`src/rtl/mem_bus_initiator_pkg.sv`:
```
// Shared memory-bus package: DRAM-side types plus the bus packet and
// initiator FSM types used by mem_bus_initiator.
package mem_bus_initiator_pkg;

  typedef logic [63:0] dram_addr_t;
  typedef logic [63:0] dram_word_t;

  typedef enum logic {
    dram_cmd_read  = 1'b0,
    dram_cmd_write = 1'b1
  } dram_cmd_t;

  typedef enum logic [1:0] {
    bus_read_data  = 2'd0,
    bus_write_data = 2'd1
  } bus_packet_type_t;

  typedef logic [63:0] bus_packet_payload_t;

  typedef enum logic [1:0] {
    IDLE     = 2'd0,
    ISSUE    = 2'd1,
    WAIT_RSP = 2'd2,
    DONE     = 2'd3
  } initiator_state_t;

  // A 64-bit access must fit entirely inside the DRAM storage.
  function automatic logic addr_in_range(input dram_addr_t addr,
                                         input dram_addr_t mem_bytes);
    return addr <= (mem_bytes - 64'd8);
  endfunction

endpackage

```
`src/rtl/mem_bus_initiator.sv`:
```
// CPU-to-memory-bus initiator: one outstanding request, posted writes.
// Optional response watchdog enabled by defining MEM_BUS_TIMEOUT_EN.
module mem_bus_initiator
  import mem_bus_initiator_pkg::*;
#(
  parameter int SOURCE_ID      = 1,
  parameter int MEM_BYTES      = 65536,
  parameter int TIMEOUT_CYCLES = 1024
) (
  input  logic                clk,
  input  logic                rst_n,
  input  logic                cpu_req_valid,
  output logic                cpu_req_ready,
  input  logic                cpu_req_write,
  input  logic [63:0]         cpu_req_address,
  input  logic [63:0]         cpu_req_wdata,
  output logic                cpu_rsp_valid,
  output logic [63:0]         cpu_rsp_rdata,
  output logic                cpu_rsp_error,
  output logic                bus_req_valid,
  input  logic                bus_req_ready,
  output bus_packet_type_t    bus_req_type,
  output logic [63:0]         bus_req_address,
  output bus_packet_payload_t bus_req_payload,
  output logic [7:0]          bus_req_source,
  input  logic                bus_rsp_valid,
  input  logic [63:0]         bus_rsp_payload,
  input  logic [7:0]          bus_rsp_dest
);

  if (TIMEOUT_CYCLES < 1 || TIMEOUT_CYCLES > 65536) begin : g_bad_timeout
    $error("TIMEOUT_CYCLES must be in 1..65536");
  end

  localparam logic [63:0] MEM_SIZE = 64'(MEM_BYTES);

  initiator_state_t state;
  logic             rsp_match;
  logic             in_range;
  logic             timed_out;

  assign rsp_match      = bus_rsp_valid && (bus_rsp_dest == 8'(SOURCE_ID));
  assign in_range       = addr_in_range(cpu_req_address, MEM_SIZE);

  assign cpu_req_ready  = (state == IDLE);
  assign bus_req_valid  = (state == ISSUE);
  assign cpu_rsp_valid  = (state == DONE);
  assign bus_req_source = 8'(SOURCE_ID);

`ifdef MEM_BUS_TIMEOUT_EN
  logic [15:0] wd_cnt;

  always_ff @(posedge clk or negedge rst_n) begin
    if (!rst_n) begin
      wd_cnt <= '0;
    end else if (state == ISSUE) begin
      wd_cnt <= '0;
    end else if (state == WAIT_RSP) begin
      wd_cnt <= wd_cnt + 16'd1;
    end
  end

  assign timed_out = (wd_cnt == 16'(TIMEOUT_CYCLES - 1));
`else
  assign timed_out = 1'b0;
`endif

  always_ff @(posedge clk or negedge rst_n) begin
    if (!rst_n) begin
      state           <= IDLE;
      bus_req_type    <= bus_read_data;
      bus_req_address <= '0;
      bus_req_payload <= '0;
      cpu_rsp_error   <= 1'b0;
      cpu_rsp_rdata   <= '0;
    end else begin
      case (state)
        IDLE: begin
          if (cpu_req_valid) begin
            bus_req_type    <= cpu_req_write ? bus_write_data : bus_read_data;
            bus_req_address <= cpu_req_address;
            bus_req_payload <= cpu_req_wdata;
            cpu_rsp_error   <= !in_range;
            state           <= in_range ? ISSUE : DONE;
          end
        end
        ISSUE: begin
          if (bus_req_ready) begin
            state <= (bus_req_type == bus_write_data) ? DONE : WAIT_RSP;
          end
        end
        WAIT_RSP: begin
          // A matching response wins over a watchdog expiry in the same cycle.
          if (rsp_match) begin
            cpu_rsp_rdata <= bus_rsp_payload;
            cpu_rsp_error <= 1'b0;
            state         <= DONE;
          end else if (timed_out) begin
            cpu_rsp_error <= 1'b1;
            state         <= DONE;
          end
        end
        DONE: begin
          state <= IDLE;
        end
        default: state <= IDLE;
      endcase
    end
  end

endmodule
```
`config.mk`:
```
export PLATFORM = asap7
export DESIGN_NAME = mem_bus_initiator
export DESIGN_NICKNAME = d
export VERILOG_FILES = /design/src/rtl/mem_bus_initiator_pkg.sv /design/src/rtl/mem_bus_initiator.sv
export SDC_FILE = /design/constraint.sdc
export NUM_CORES = 1
export LEC_CHECK = 0
export BUFFER_PORTS_ARGS = -buffer_cell BUFx2_ASAP7_75t_R
export CAP_MARGIN = 20
export CORE_UTILIZATION = 44
export CORNER = BC
export CTS_CLUSTER_DIAMETER = 25
export CTS_CLUSTER_SIZE = 20
export DETAILED_ROUTE_END_ITERATION = 8
export PLACE_DENSITY = 0.73
export SLEW_MARGIN = 20
export SYNTH_ARGS = -nofsm -noshare
export SYNTH_HDL_FRONTEND = slang
export SYNTH_SLANG_ARGS = --single-unit
export TNS_END_PERCENT = 10
```
`constraint.sdc`:
```
# times in ps, capacitances in fF
create_clock -name clk -period 279 [get_ports clk]
set_input_delay 41.85 -clock clk [delete_from_list [all_inputs] [get_ports clk]]
set_output_delay 41.85 -clock clk [all_outputs]
set_load 0.5 [all_outputs]
```
* Yosys cells after proc, flatten, opt, wreduce, memory -nomap -nowiden
Index checks and enable logic that the tools add are counted.
Word-level totals: bits in registers 197, output and inout port bits 206, logic and storage cells 33
Cells by class: magnitude comparators 1, eq/ne operators 8, multiplexer cells 10, reduce and logical (&&, ||, !) cells 8
Operators by type and width (count):
- 64-bit by 16-bit less-or-equal comparator with 1-bit output (second input constant) | 1
- 8-bit by 1-bit == test with 1-bit output (second input constant) | 1
- 2-bit two-way mux | 4
- 2-bit one-hot mux with 4 select lines | 1
- 3-bit AND reduction | 2
- 2-bit by 1-bit == test with 1-bit output (second input constant) | 2
- 2-bit == test (second input constant) | 2
- 1-bit two-way mux | 4
- 2-bit inequality test (second input constant) | 2
- 2-bit AND reduction | 2
- 2-bit logical NOT | 1
- 2-bit by 1-bit inequality test with 1-bit output (second input constant) | 1
- 1-bit one-hot mux with 2 select lines | 1
- 2-bit nonzero test | 1
- 1-bit logical AND | 1
- 1-bit logical NOT | 1

* Depth between registers and ports, before layout
Gate-level depths: netlist of the first run.
depth in word-level cells 4, mapped depth 7

* Least setup slack after synthesis of the first run
OpenSTA, ideal clock, no wires.
path kind in2reg, start point input port bus_rsp_dest[3], end point register cpu_rsp_rdata[49], setup time 14.6 ps, arrival time 186.3 ps, required time 264.4 ps, slack 78.1 ps, cell stages on the path 7, path buffers 2, path through OR4x1 -> OR3x1 -> OR4x1 -> BUFx3 -> BUFx6f -> NAND2x1 -> OA21x2
On the way: cells in the longest elaborated chain, start to end 3
Ends and longest elaborated chain:
- start, declared | RTL line mem_bus_initiator.sv:28 | input logic [7:0] bus_rsp_dest
- 8-bit by 1-bit == test with 1-bit output | RTL line mem_bus_initiator.sv:42 | assign rsp_match = bus_rsp_valid && (bus_rsp_dest == 8'(SOURCE_ID));
- 1-bit logical AND | RTL line mem_bus_initiator.sv:42
- 2-bit AND reduction (no line)
- end signal, assigned | RTL line mem_bus_initiator.sv:95 | cpu_rsp_rdata <= bus_rsp_payload;
- end, declared | RTL line mem_bus_initiator.sv:18 | output logic [63:0] cpu_rsp_rdata,
No other way between the ends. A chain may end at the register's enable or synchronous reset.

* Worst setup path in the final report of the first run
start point register state[0], end point register cpu_rsp_rdata[27]
On the way: cells in the longest elaborated chain, start to end 2
Ends and longest elaborated chain:
- start, declared | RTL line mem_bus_initiator.sv:37 | initiator_state_t state;
- start signal, assigned | RTL line mem_bus_initiator.sv:84 | state <= in_range ? ISSUE : DONE;
- start signal, assigned | RTL line mem_bus_initiator.sv:89 | state <= (bus_req_type == bus_write_data) ? DONE : WAIT_RSP;
- 2-bit == test | RTL line mem_bus_initiator.sv:77 | case (state)
- 2-bit AND reduction (no line)
No other way between the ends.

==> metrics, run 1 <==
Root Buffer=BUFx4; die width=18.9 um; Power Dens Cells=23000 nW/um^2; DIE HEIGHT=18.9 um; CTS Sinks=196; crit-path max FO=52; worst-path cell chain=INVx1, OR4x2, BUFx6f, NAND2x1, OA21x2; Max Root-Sink Buffers=2; first-pass GRT wire length=5300 um; setup total negative slack=0 ps; setup bufs post-CTS=0; largest net degree at the start of global routing=54; Post-Layout Cell Count=1921; CP Launch Type=register; CTS Buf Count=17; Placement Cell Area=165 sq um; fmax=4.32 GHz; dpl ws=49.2 ps; Worst Max-Slew Pin Slew=158 ps; first-pass iteration count of the detailed router=4; Hold Vio Cnt, Final=0; outcome=completed; initial core utilization=0.446; average wire per standard cell=1.93 um; cell count after synthesis=875; Slew Limit Fails=0; initial detailed-routing violation count=298; H-tree lvl count=4; placed cell count=1568; fin crit share=0.830; Worst path slowest cell=DFFASRHQNx1; input/output buffers=402; vias in the first global route=10.3k; synthesized cell area=126 sq um; final setup fails=0; Ys Warns=1; Crit. End Element=register; final net count=1990; Commonest cells post-synth=INVx1 (200), DFFASRHQNx1 (196), AO21x1 (132); CTS tree=done; RSZ-0062 raised after global routing=no; Leakage=99.8 nW; slew margin rel.=0.505; residual DRC count=0; full die area=358 sq um; PostCTS Resize Cnt=0; DP HPWL=2500 um; Antenna Cells=0; post-synth top area share=0.590; post-route ant nets=0; RePlAce Congestion=0.588; top_reg_cell synth=DFFASRHQNx1; Max VDD drop=8.61 mV; core area=282 sq um; Fin Hold WS=3.66 ps; Async SR Flop Fraction=1.00; fin area=195 sq um; WL final=3720 um; Clock Skew=3.98 ps; largest cells by area after synthesis=DFFASRHQNx1 (59%), AO21x1 (9.2%), NOR2x1 (9.0%), INVx1 (7.0%), OA21x2 (5.2%); post-synth cell types=20; FF+latch count, synth=196; total power=4.49 mW; post-synthesis sequential area ratio=0.590; CP max stage delay=61 ps; maxcap violations=0; Worst EP required=329 ps; arrival time of the worst setup path=281 ps; final worst path period need=231 ps; Vias=11.5k; final worst slack=47.5 ps; share of layout cells above drive strength 1=0.469; Final Core Density=0.693; Crit Path Class=reg -> reg; area leader, netlist=DFFASRHQNx1; Reg clk slew, reported paths=15 ps; Avg Vias per Cell=5.97; register area=74.3 sq um; Layout area overhead=55.3%; area of the multi-input gates=38.5 sq um; Total GRT Usage=0.115; worst min path class=in -> reg; Syn Area/Cell=0.144 sq um; I/O pins=412; GR Overflow Total=0; worst skew pair latency=64 ps; FP Rows=62; CTS Hold Buffers Added=215; most common cell in the synthesized netlist=INVx1; number of fill cells=1234
## flip-flops by register name, summed over array words and instances (netlist names)
| register | count |
|---|---|
| bus_req_address | 64 |
| bus_req_payload | 64 |
| bus_req_type | 1 |
| cpu_rsp_rdata | 64 |
| cpu_rsp_error | 1 |
| state | 2 |
## layer usage
metal	GRT usage	up-vias	wire (um)
M7	0	-	0
M6	0	0	0
M5	0.0392	6	195
M4	0.0644	209	606
M3	0.216	1087	1730
M2	0.252	5928	1190
M1	-	4247	-
## cells by family after synthesis
kind of cell	Yosys count	share of synthesized area
AOI/OAI and AO/OA	199	0.146
buffers and inverters	254	0.104
DFF	196	0.590
other	2	0.000695
and+or+nand+nor	224	0.159
## report_power, final
group | total [mW] | switching (mW) | internal (mW)
logic | 1.76 | 0.754 | 1.00
registers | 1.88 | 0.301 | 1.57
clock network | 0.859 | 0.432 | 0.427
## final timing paths
kind / startpoint / end / slack [ps] / cells after the start
worst min register to register: cpu_rsp_rdata[14] / cpu_rsp_rdata[14] / 48 / 2
min in group asynchronous: rst_n / cpu_rsp_rdata[40] / 12 / 4
worst max-delay path: state[0] / cpu_rsp_rdata[27] / 48 / 5
max in group asynchronous: rst_n / bus_req_payload[7] / 149 / 5
worst max register to register: state[0] / cpu_rsp_rdata[27] / 48 / 5
worst min-delay path: cpu_req_wdata[11] / bus_req_payload[11] / 4 / 3
## critical path, delay by kind of cell, from the launching register on
| family | cells | cell delay, ps |
|---|---|---|
| DFF | 1 | 61 |
| AOI/OAI and AO/OA | 1 | 18 |
| and+or+nand+nor | 2 | 64 |
| buffers and inverters | 2 | 45 |
## layout make-up
class | count | area share
repair buffers | 741 | 0.279
multi-input cells | 423 | 0.197
clock inverters | 12 | 0.0140
inverters | 200 | 0.0448
tie cells | 205 | 0.0459
clock buffers | 20 | 0.0200
flip-flops and latches | 196 | 0.380
well taps | 124 | 0.0185
## layout by cell type, fill, tap and decap left out
cell | netlist | routed
AND2x2 | 2 | 2
AND3x1 | 2 | 1
AND3x4 | 0 | 1
AND4x1 | 3 | 3
AND5x1 | 1 | 1
AO21x1 | 132 | 132
AOI21x1 | 1 | 1
BUFx10 | 0 | 16
BUFx12 | 0 | 2
BUFx2 | 43 | 723
BUFx3 | 7 | 13
BUFx4 | 0 | 2
BUFx6f | 4 | 5
CKINVDCx5p33 | 0 | 5
CKINVDCx6p67 | 0 | 2
DFFASRHQNx1 | 196 | 196
INVx1 | 200 | 200
INVx3 | 0 | 1
INVx4 | 0 | 3
INVx5 | 0 | 1
NAND2x1 | 65 | 65
NOR2x1 | 130 | 130
OA211x2 | 2 | 2
OA21x2 | 64 | 64
OR3x1 | 4 | 4
OR4x1 | 13 | 12
OR4x2 | 0 | 1
OR5x1 | 4 | 4
TIEHIx1 | 1 | 197
TIELOx1 | 1 | 8
Power figures use the tool's default switching activity.
==> inputs of run 2 (changes only) <==
--- a/config.mk
+++ b/config.mk
@@ -5,6 +5,7 @@
 export SDC_FILE = /design/constraint.sdc
 export NUM_CORES = 1
 export LEC_CHECK = 0
+export ABC_AREA = 1
 export BUFFER_PORTS_ARGS = -buffer_cell BUFx2_ASAP7_75t_R
 export CAP_MARGIN = 20
 export CORE_UTILIZATION = 44
@@ -12,7 +13,7 @@
 export CTS_CLUSTER_DIAMETER = 25
 export CTS_CLUSTER_SIZE = 20
 export DETAILED_ROUTE_END_ITERATION = 8
-export PLACE_DENSITY = 0.73
+export PLACE_DENSITY = 0.72
 export SLEW_MARGIN = 20
 export SYNTH_ARGS = -nofsm -noshare
 export SYNTH_HDL_FRONTEND = slang
==> constraint.sdc (replaced) <==
# times in ps, capacitances in fF
create_clock -name clk -period 240 [get_ports clk]
set_input_delay 36 -clock clk [delete_from_list [all_inputs] [get_ports clk]]
set_output_delay 36 -clock clk [all_outputs]
set_load 0.5 [all_outputs]
==> run 2 against run 1 <==
Effect of this change:
- power up 14%
- first-iteration DRC count is 4.0% higher
- non-clock buffer count is 12 higher
- largest power group is now combinational logic
- synthesized area up 6.4%
- hold slack better by 0.098 ps
==> metrics, run 2 <==
post-route ant nets=0 (unchanged); maxcap violations=0 (unchanged); FF+latch count, synth=196 (unchanged); RR Startpoint=state[1] (was state[0]); final net count=2074 (was 1990); Leakage=95.8 nW (was 99.8 nW); core area=300 sq um (was 282 sq um); initial detailed-routing violation count=310 (was 298); Largest regs=bus_req_address x64, bus_req_payload x64, cpu_rsp_rdata x64 (unchanged); area of the multi-input gates=44.6 sq um (was 38.5 sq um); FP Rows=64 (was 62); GR Overflow Total=0 (unchanged); H-tree lvl count=4 (unchanged); Worst path slowest cell=DFFASRHQNx1 (unchanged); Worst Max-Slew Pin Slew=122 ps (was 158 ps); CP Launch Type=register (unchanged); Avg Vias per Cell=6.07 (was 5.97); Async SR Flop Fraction=1.00 (unchanged); WL final=3770 um (was 3720 um); residual DRC count=0 (unchanged); first-pass iteration count of the detailed router=4 (unchanged); register area=74.3 sq um (unchanged); fin area=203 sq um (was 195 sq um); Clock Skew=3.16 ps (was 3.98 ps); crit path launch=state[1] (was state[0]); final setup fails=0 (unchanged); I/O pins=412 (unchanged); final worst path period need=206 ps (was 231 ps); RSZ-0062 raised after global routing=no (unchanged); synthesized cell area=134 sq um (was 126 sq um); CTS Hold Buffers Added=325 (was 215); Crit Path Class=reg -> reg (unchanged); Slew Limit Fails=0 (unchanged); CTS tree=done (unchanged); die width=19.4 um (was 18.9 um); HP Start=bus_rsp_payload[18] (was cpu_req_wdata[11]); cell count after synthesis=959 (was 875); Reg clk slew, reported paths=17 ps (was 15 ps); Syn Area/Cell=0.140 sq um (was 0.144 sq um); CP delay by family, top=flip-flops (was simple AND/OR/NAND/NOR gates); CTS Sinks=196 (unchanged); R2R cell count=4 (was 5); Power Dens Cells=25200 nW/um^2 (was 23000 nW/um^2); Hold Vio Cnt, Final=0 (unchanged); vias in the first global route=11.8k (was 10.3k); Vias=12.2k (was 11.5k); commonest non-fill, non-tap cell in the layout=BUFx2 (unchanged); area leader, netlist=DFFASRHQNx1 (unchanged); initial core utilization=0.446 (about the same); share of layout cells above drive strength 1=0.423 (was 0.469); commonest non-fill, non-tap cells in the layout=BUFx2 (731), INVx1 (202), TIEHIx1 (197) (was BUFx2 (723), INVx1 (200), TIEHIx1 (197)); full die area=378 sq um (was 358 sq um); post-synthesis sequential area ratio=0.555 (was 0.590); total power=5.11 mW (was 4.49 mW); routed wl M3=1840 um (was 1730 um); slew margin rel.=0.620 (was 0.505); arrival time of the worst setup path=255 ps (was 281 ps); M4 wire len=493 um (was 606 um); RePlAce Congestion=0.594 (was 0.588); worst skew pair latency=63 ps (was 64 ps); Worst EP required=289 ps (was 329 ps); Max Root-Sink Buffers=2 (unchanged); input/output buffers=402 (unchanged); M2 WL=1180 um (was 1190 um); flop-to-flop setup slack=34 ps (was 48 ps); Ys Warns=1 (unchanged); Commonest cells post-synth=INVx1 (202), DFFASRHQNx1 (196), AO21x1 (194) (was INVx1 (200), DFFASRHQNx1 (196), AO21x1 (132)); fmax=4.85 GHz (was 4.32 GHz); setup total negative slack=0 ps (unchanged); Crit. End Element=register (unchanged); post-synth top area share=0.555 (was 0.590); largest net degree at the start of global routing=65 (was 54); Root Buffer=BUFx4 (unchanged); PostCTS Resize Cnt=0 (unchanged); crit-path max FO=36 (was 52); number of fill cells=1391 (was 1234); Max VDD drop=9.35 mV (was 8.61 mV); outcome=completed (unchanged); DP HPWL=2660 um (was 2500 um); CP Buf/Inv Count=1 (was 2); CTS Buf Count=17 (unchanged); Placement Cell Area=173 sq um (was 165 sq um); setup bufs post-CTS=0 (unchanged); CP max stage delay=59 ps (was 61 ps); Layout area overhead=51.3% (was 55.3%); most common cell in the synthesized netlist=INVx1 (unchanged); worst-path cell chain=AND3x4, BUFx6f, NOR2x1, AO21x1 (was INVx1, OR4x2, BUFx6f, NAND2x1, OA21x2); worst min path class=in -> reg (unchanged); FF-to-FF End=bus_req_payload[14] (was cpu_rsp_rdata[27]); top_reg_cell synth=DFFASRHQNx1 (unchanged); largest cells by area after synthesis=DFFASRHQNx1 (55%), AO21x1 (13%), NOR2x1 (12%), INVx1 (6.6%), AND4x1 (5.0%) (was DFFASRHQNx1 (59%), AO21x1 (9.2%), NOR2x1 (9.0%), INVx1 (7.0%), OA21x2 (5.2%)); Antenna Cells=0 (unchanged); post-synth cell types=22 (was 20); average wire per standard cell=1.88 um (was 1.93 um); Total GRT Usage=0.121 (was 0.115); first-pass GRT wire length=5930 um (was 5300 um); fin crit share=0.859 (was 0.830); worst setup path endpoint=bus_req_payload[14] (was cpu_rsp_rdata[27]); Critical Path Stages=4 (was 5); DIE HEIGHT=19.4 um (was 18.9 um)
## run 2: cell types whose count changed after synthesis, sizes merged, moves of 3 or more
cell   previous run  this run
OA21             64         0
NAND2            65        31
NAND3             0         3
NOR2            130       178
OR5               4         0
AND4              3        65
INV             200       204
AO21            132       194
OR4              13         1
BUF              54        66
OR2               0         3
## run 2: area by class of cell
cell class / count / share of cell area
multi-input cells: 491 / 0.220
inverters: 204 / 0.0442
flip-flops and latches: 196 / 0.367
well taps: 128 / 0.0184
tie cells: 205 / 0.0443
clock buffers: 22 / 0.0204
repair buffers: 753 / 0.278
clock inverters: 10 / 0.00820
## run 2: metrics by stage
step / hold WS, ps / std cells / util / setup WS, ps
floorplan: 19.1 / 1162 / - / 71.9
global placement: 47.5 / 1648 / 0.575 / 54.5
detailed placement: 47.5 / 1648 / 0.575 / 53.1
CTS: 1.69 / 2005 / 0.673 / 33.7
global route: -0.0755 / 2009 / 0.674 / 29.7
finish: 3.76 / 2009 / 0.674 / 33.8
## run 2: cell families after synthesis
group | synth area share
flip-flops | 0.555
AO/OA/AOI/OAI | 0.131
AND/OR/NAND/NOR | 0.201
other | 0.000653
buffers and inverters | 0.112
## run 2: worst min-delay path, cell delays in order
cell	delay, ps
BUFx2	11
BUFx2	12
AND4x1	11
AO21x1	12
## run 2: worst min-delay path by stage
stage	endpoint	slack, ps	depth (start not counted)
after floorplan	bus_req_address[0]	19	0
after global placement	cpu_rsp_rdata[1]	48	2
after detailed placement	cpu_rsp_rdata[55]	47	2
after CTS	cpu_rsp_rdata[42]	2	4
after global routing	cpu_rsp_rdata[34]	-0.08	4
final	cpu_rsp_rdata[18]	4	4
## run 2: routing by layer
layer / vias up / GRT usage / part of all wire
M1: 4570 / - / -
M2: 6289 / 0.252 / 0.31
M3: 1059 / 0.245 / 0.49
M4: 272 / 0.0466 / 0.13
M5: 4 / 0.0521 / 0.068
M6: 0 / 0.000332 / 0.00027
M7: - / 0 / 0
## run 2: power breakdown
group | total [mW] | leakage (nW) | internal (mW) | switching [mW]
Clock | 0.997 | 4.69 | 0.506 | 0.491
Combinational | 2.10 | 69.5 | 1.14 | 0.964
Sequential | 2.01 | 21.6 | 1.68 | 0.333
Total | 5.11 | 95.8 | 3.32 | 1.79
==> inputs of run 3 (changes only) <==
--- a/config.mk
+++ b/config.mk
@@ -10,6 +10,7 @@
 export CAP_MARGIN = 20
 export CORE_UTILIZATION = 44
 export CORNER = BC
+export CTS_BUF_LIST = BUFx2_ASAP7_75t_R BUFx4_ASAP7_75t_R BUFx8_ASAP7_75t_R
 export CTS_CLUSTER_DIAMETER = 25
 export CTS_CLUSTER_SIZE = 20
 export DETAILED_ROUTE_END_ITERATION = 8
==> run 3 against run 2 <==
Effect of this change:
- first-iteration DRC count is 1.3% higher
- cell count is 0.40% lower
- non-clock buffer count is 8 lower
- hold slack worse by 0.35 ps
- via count is 0.65% lower
- clock power is 9.6% lower
- critical endpoint is now bus_req_payload[21]
==> metrics, run 3 (synthesized netlist as in run 2, its figures left out) <==
commonest non-fill, non-tap cell in the layout=BUFx2 (unchanged); CTS Sinks=196 (unchanged); I/O pins=412 (unchanged); Layout area overhead=50.5% (was 51.3%); WL final=3790 um (was 3770 um); RePlAce Congestion=0.594 (unchanged); CP Buf/Inv Count=1 (unchanged); post-route ant nets=0 (unchanged); placed cell count=1648 (unchanged); residual DRC count=0 (unchanged); outcome=completed (unchanged); slew margin rel.=0.618 (was 0.620); Crit Path Class=reg -> reg (unchanged); worst skew pair latency=59 ps (was 63 ps); input/output buffers=402 (unchanged); Root Buffer=BUFx4 (unchanged); H-tree lvl count=4 (unchanged); Crit. End Element=register (unchanged); Reg clk slew, reported paths=16 ps (was 17 ps); Leakage=94.8 nW (was 95.8 nW); CTS tree=done (unchanged); CP delay by family, top=flip-flops (unchanged); CTS Buf Count=17 (unchanged); M2 WL=1190 um (was 1180 um); PostCTS Resize Cnt=0 (unchanged); fin crit share=0.857 (was 0.859); final worst path period need=206 ps (about the same); RSZ-0062 raised after global routing=no (unchanged); share of layout cells above drive strength 1=0.421 (was 0.423); arrival time of the worst setup path=252 ps (was 255 ps); core area=300 sq um (unchanged); M4 wire len=491 um (was 493 um); Post-Layout Cell Count=2001 (was 2009); Slew Limit Fails=0 (unchanged); first-pass GRT wire length=5890 um (was 5930 um); Worst path slowest cell=DFFASRHQNx1 (unchanged); initial detailed-routing violation count=314 (was 310); full die area=378 sq um (unchanged); Clock Skew=3.27 ps (was 3.16 ps); initial core utilization=0.446 (unchanged); DIE HEIGHT=19.4 um (unchanged); largest net degree at the start of global routing=65 (unchanged); average wire per standard cell=1.89 um (was 1.88 um); fmax=4.86 GHz (was 4.85 GHz); Power Dens Cells=24900 nW/um^2 (was 25200 nW/um^2); Antenna Cells=0 (unchanged); first-pass iteration count of the detailed router=4 (unchanged); DP HPWL=2660 um (unchanged); worst-path cell chain=AND3x4, BUFx6f, NOR2x1, AO21x1 (unchanged); die width=19.4 um (unchanged); vias in the first global route=11.7k (was 11.8k); number of fill cells=1402 (was 1391); Largest regs=bus_req_address x64, bus_req_payload x64, cpu_rsp_rdata x64 (unchanged); setup total negative slack=0 ps (unchanged); setup bufs post-CTS=0 (unchanged); Max VDD drop=8.01 mV (was 9.35 mV); Hold Vio Cnt, Final=0 (unchanged); FP Rows=64 (unchanged); maxcap violations=0 (unchanged); CP Launch Type=register (unchanged); routed wl M3=1850 um (was 1840 um); worst min path class=in -> reg (unchanged); final setup fails=0 (unchanged); commonest non-fill, non-tap cells in the layout=BUFx2 (723), INVx1 (202), TIEHIx1 (197) (was BUFx2 (731), INVx1 (202), TIEHIx1 (197)); Max Root-Sink Buffers=2 (unchanged); Vias=12.1k (was 12.2k); Worst Max-Slew Pin Slew=122 ps (about the same); Avg Vias per Cell=6.05 (was 6.07); GR Overflow Total=0 (unchanged); crit-path max FO=36 (unchanged); Total GRT Usage=0.120 (was 0.121); CP max stage delay=60 ps (was 59 ps); final net count=2066 (was 2074); Worst EP required=286 ps (was 289 ps)
-- run 3: changes by cell type in the layout (fill, tap and decap cells not counted) --
cell / delta
BUFx10: -16
BUFx2: -8
BUFx8: +16
-- run 3: what timing repair did --
| item | 4_1_cts | 5_1_grt |
|---|---|---|
| setup endpoints to repair | 0 | 0 |
| endpoints found under the hold margin | 226 | 6 |
| hold buffers | 315 | 6 |
-- run 3: worst min-delay path, stage by stage --
cell and delay [ps]:
BUFx2 11, BUFx2 14, AO21x1 15
-- run 3: power by group --
| part | switching, mW | internal, mW | leakage, nW |
|---|---|---|---|
| sequential | 0.335 | 1.67 | 21.6 |
| combinational | 0.967 | 1.14 | 69.2 |
| clock | 0.475 | 0.426 | 3.99 |
-- run 3: stage by stage --
stage / utilization / setup slack [ps] / hold slack, ps / power (mW) / cell area [sq um]
after CTS: 0.669 / 36.5 / 0.135 / 4.99 / 201
after global placement: 0.575 / 54.5 / 47.5 / 3.97 / 173
after detailed placement: 0.575 / 53.1 / 47.5 / 3.99 / 173
after floorplan: - / 71.9 / 19.1 / 3.27 / 143
final: 0.671 / 34.4 / 3.41 / 5.01 / 202
after global routing: 0.671 / 32.2 / 0.0169 / 5.18 / 202
-- run 3: area by class of cell --
cell class	count	area, sq um	share of cell area
Clock buffer	22	3.67	0.0182
Clock inverter	10	1.66	0.00825
Inverter	204	8.95	0.0444
Multi-Input combinational cell	491	44.6	0.221
Sequential cell	196	74.3	0.369
Tap cell	128	3.73	0.0185
Tie cell	205	8.97	0.0445
Timing Repair Buffer	745	55.7	0.276
-- run 3: per-layer routing --
metal | share of wire | global-route usage | vias up
M1 | - | - | 4554
M2 | 0.31 | 0.251 | 6246
M3 | 0.49 | 0.242 | 1034
M4 | 0.13 | 0.0473 | 277
M5 | 0.069 | 0.0518 | 4
M6 | 0.00026 | 0.000332 | 0
M7 | 0 | 0 | -
-- run 3: final timing paths --
kind                                             to  slack [ps]  depth (start not counted)                start
worst max-delay path            bus_req_payload[21]          34                          4             state[1]
worst min-delay path            bus_req_address[24]           3                          3  cpu_req_address[24]
worst max register to register  bus_req_payload[21]          34                          4             state[1]
worst min register to register    cpu_rsp_rdata[59]          48                          2    cpu_rsp_rdata[59]
max in group asynchronous         cpu_rsp_rdata[60]         158                          4                rst_n
min in group asynchronous         cpu_rsp_rdata[47]          12                          3                rst_n
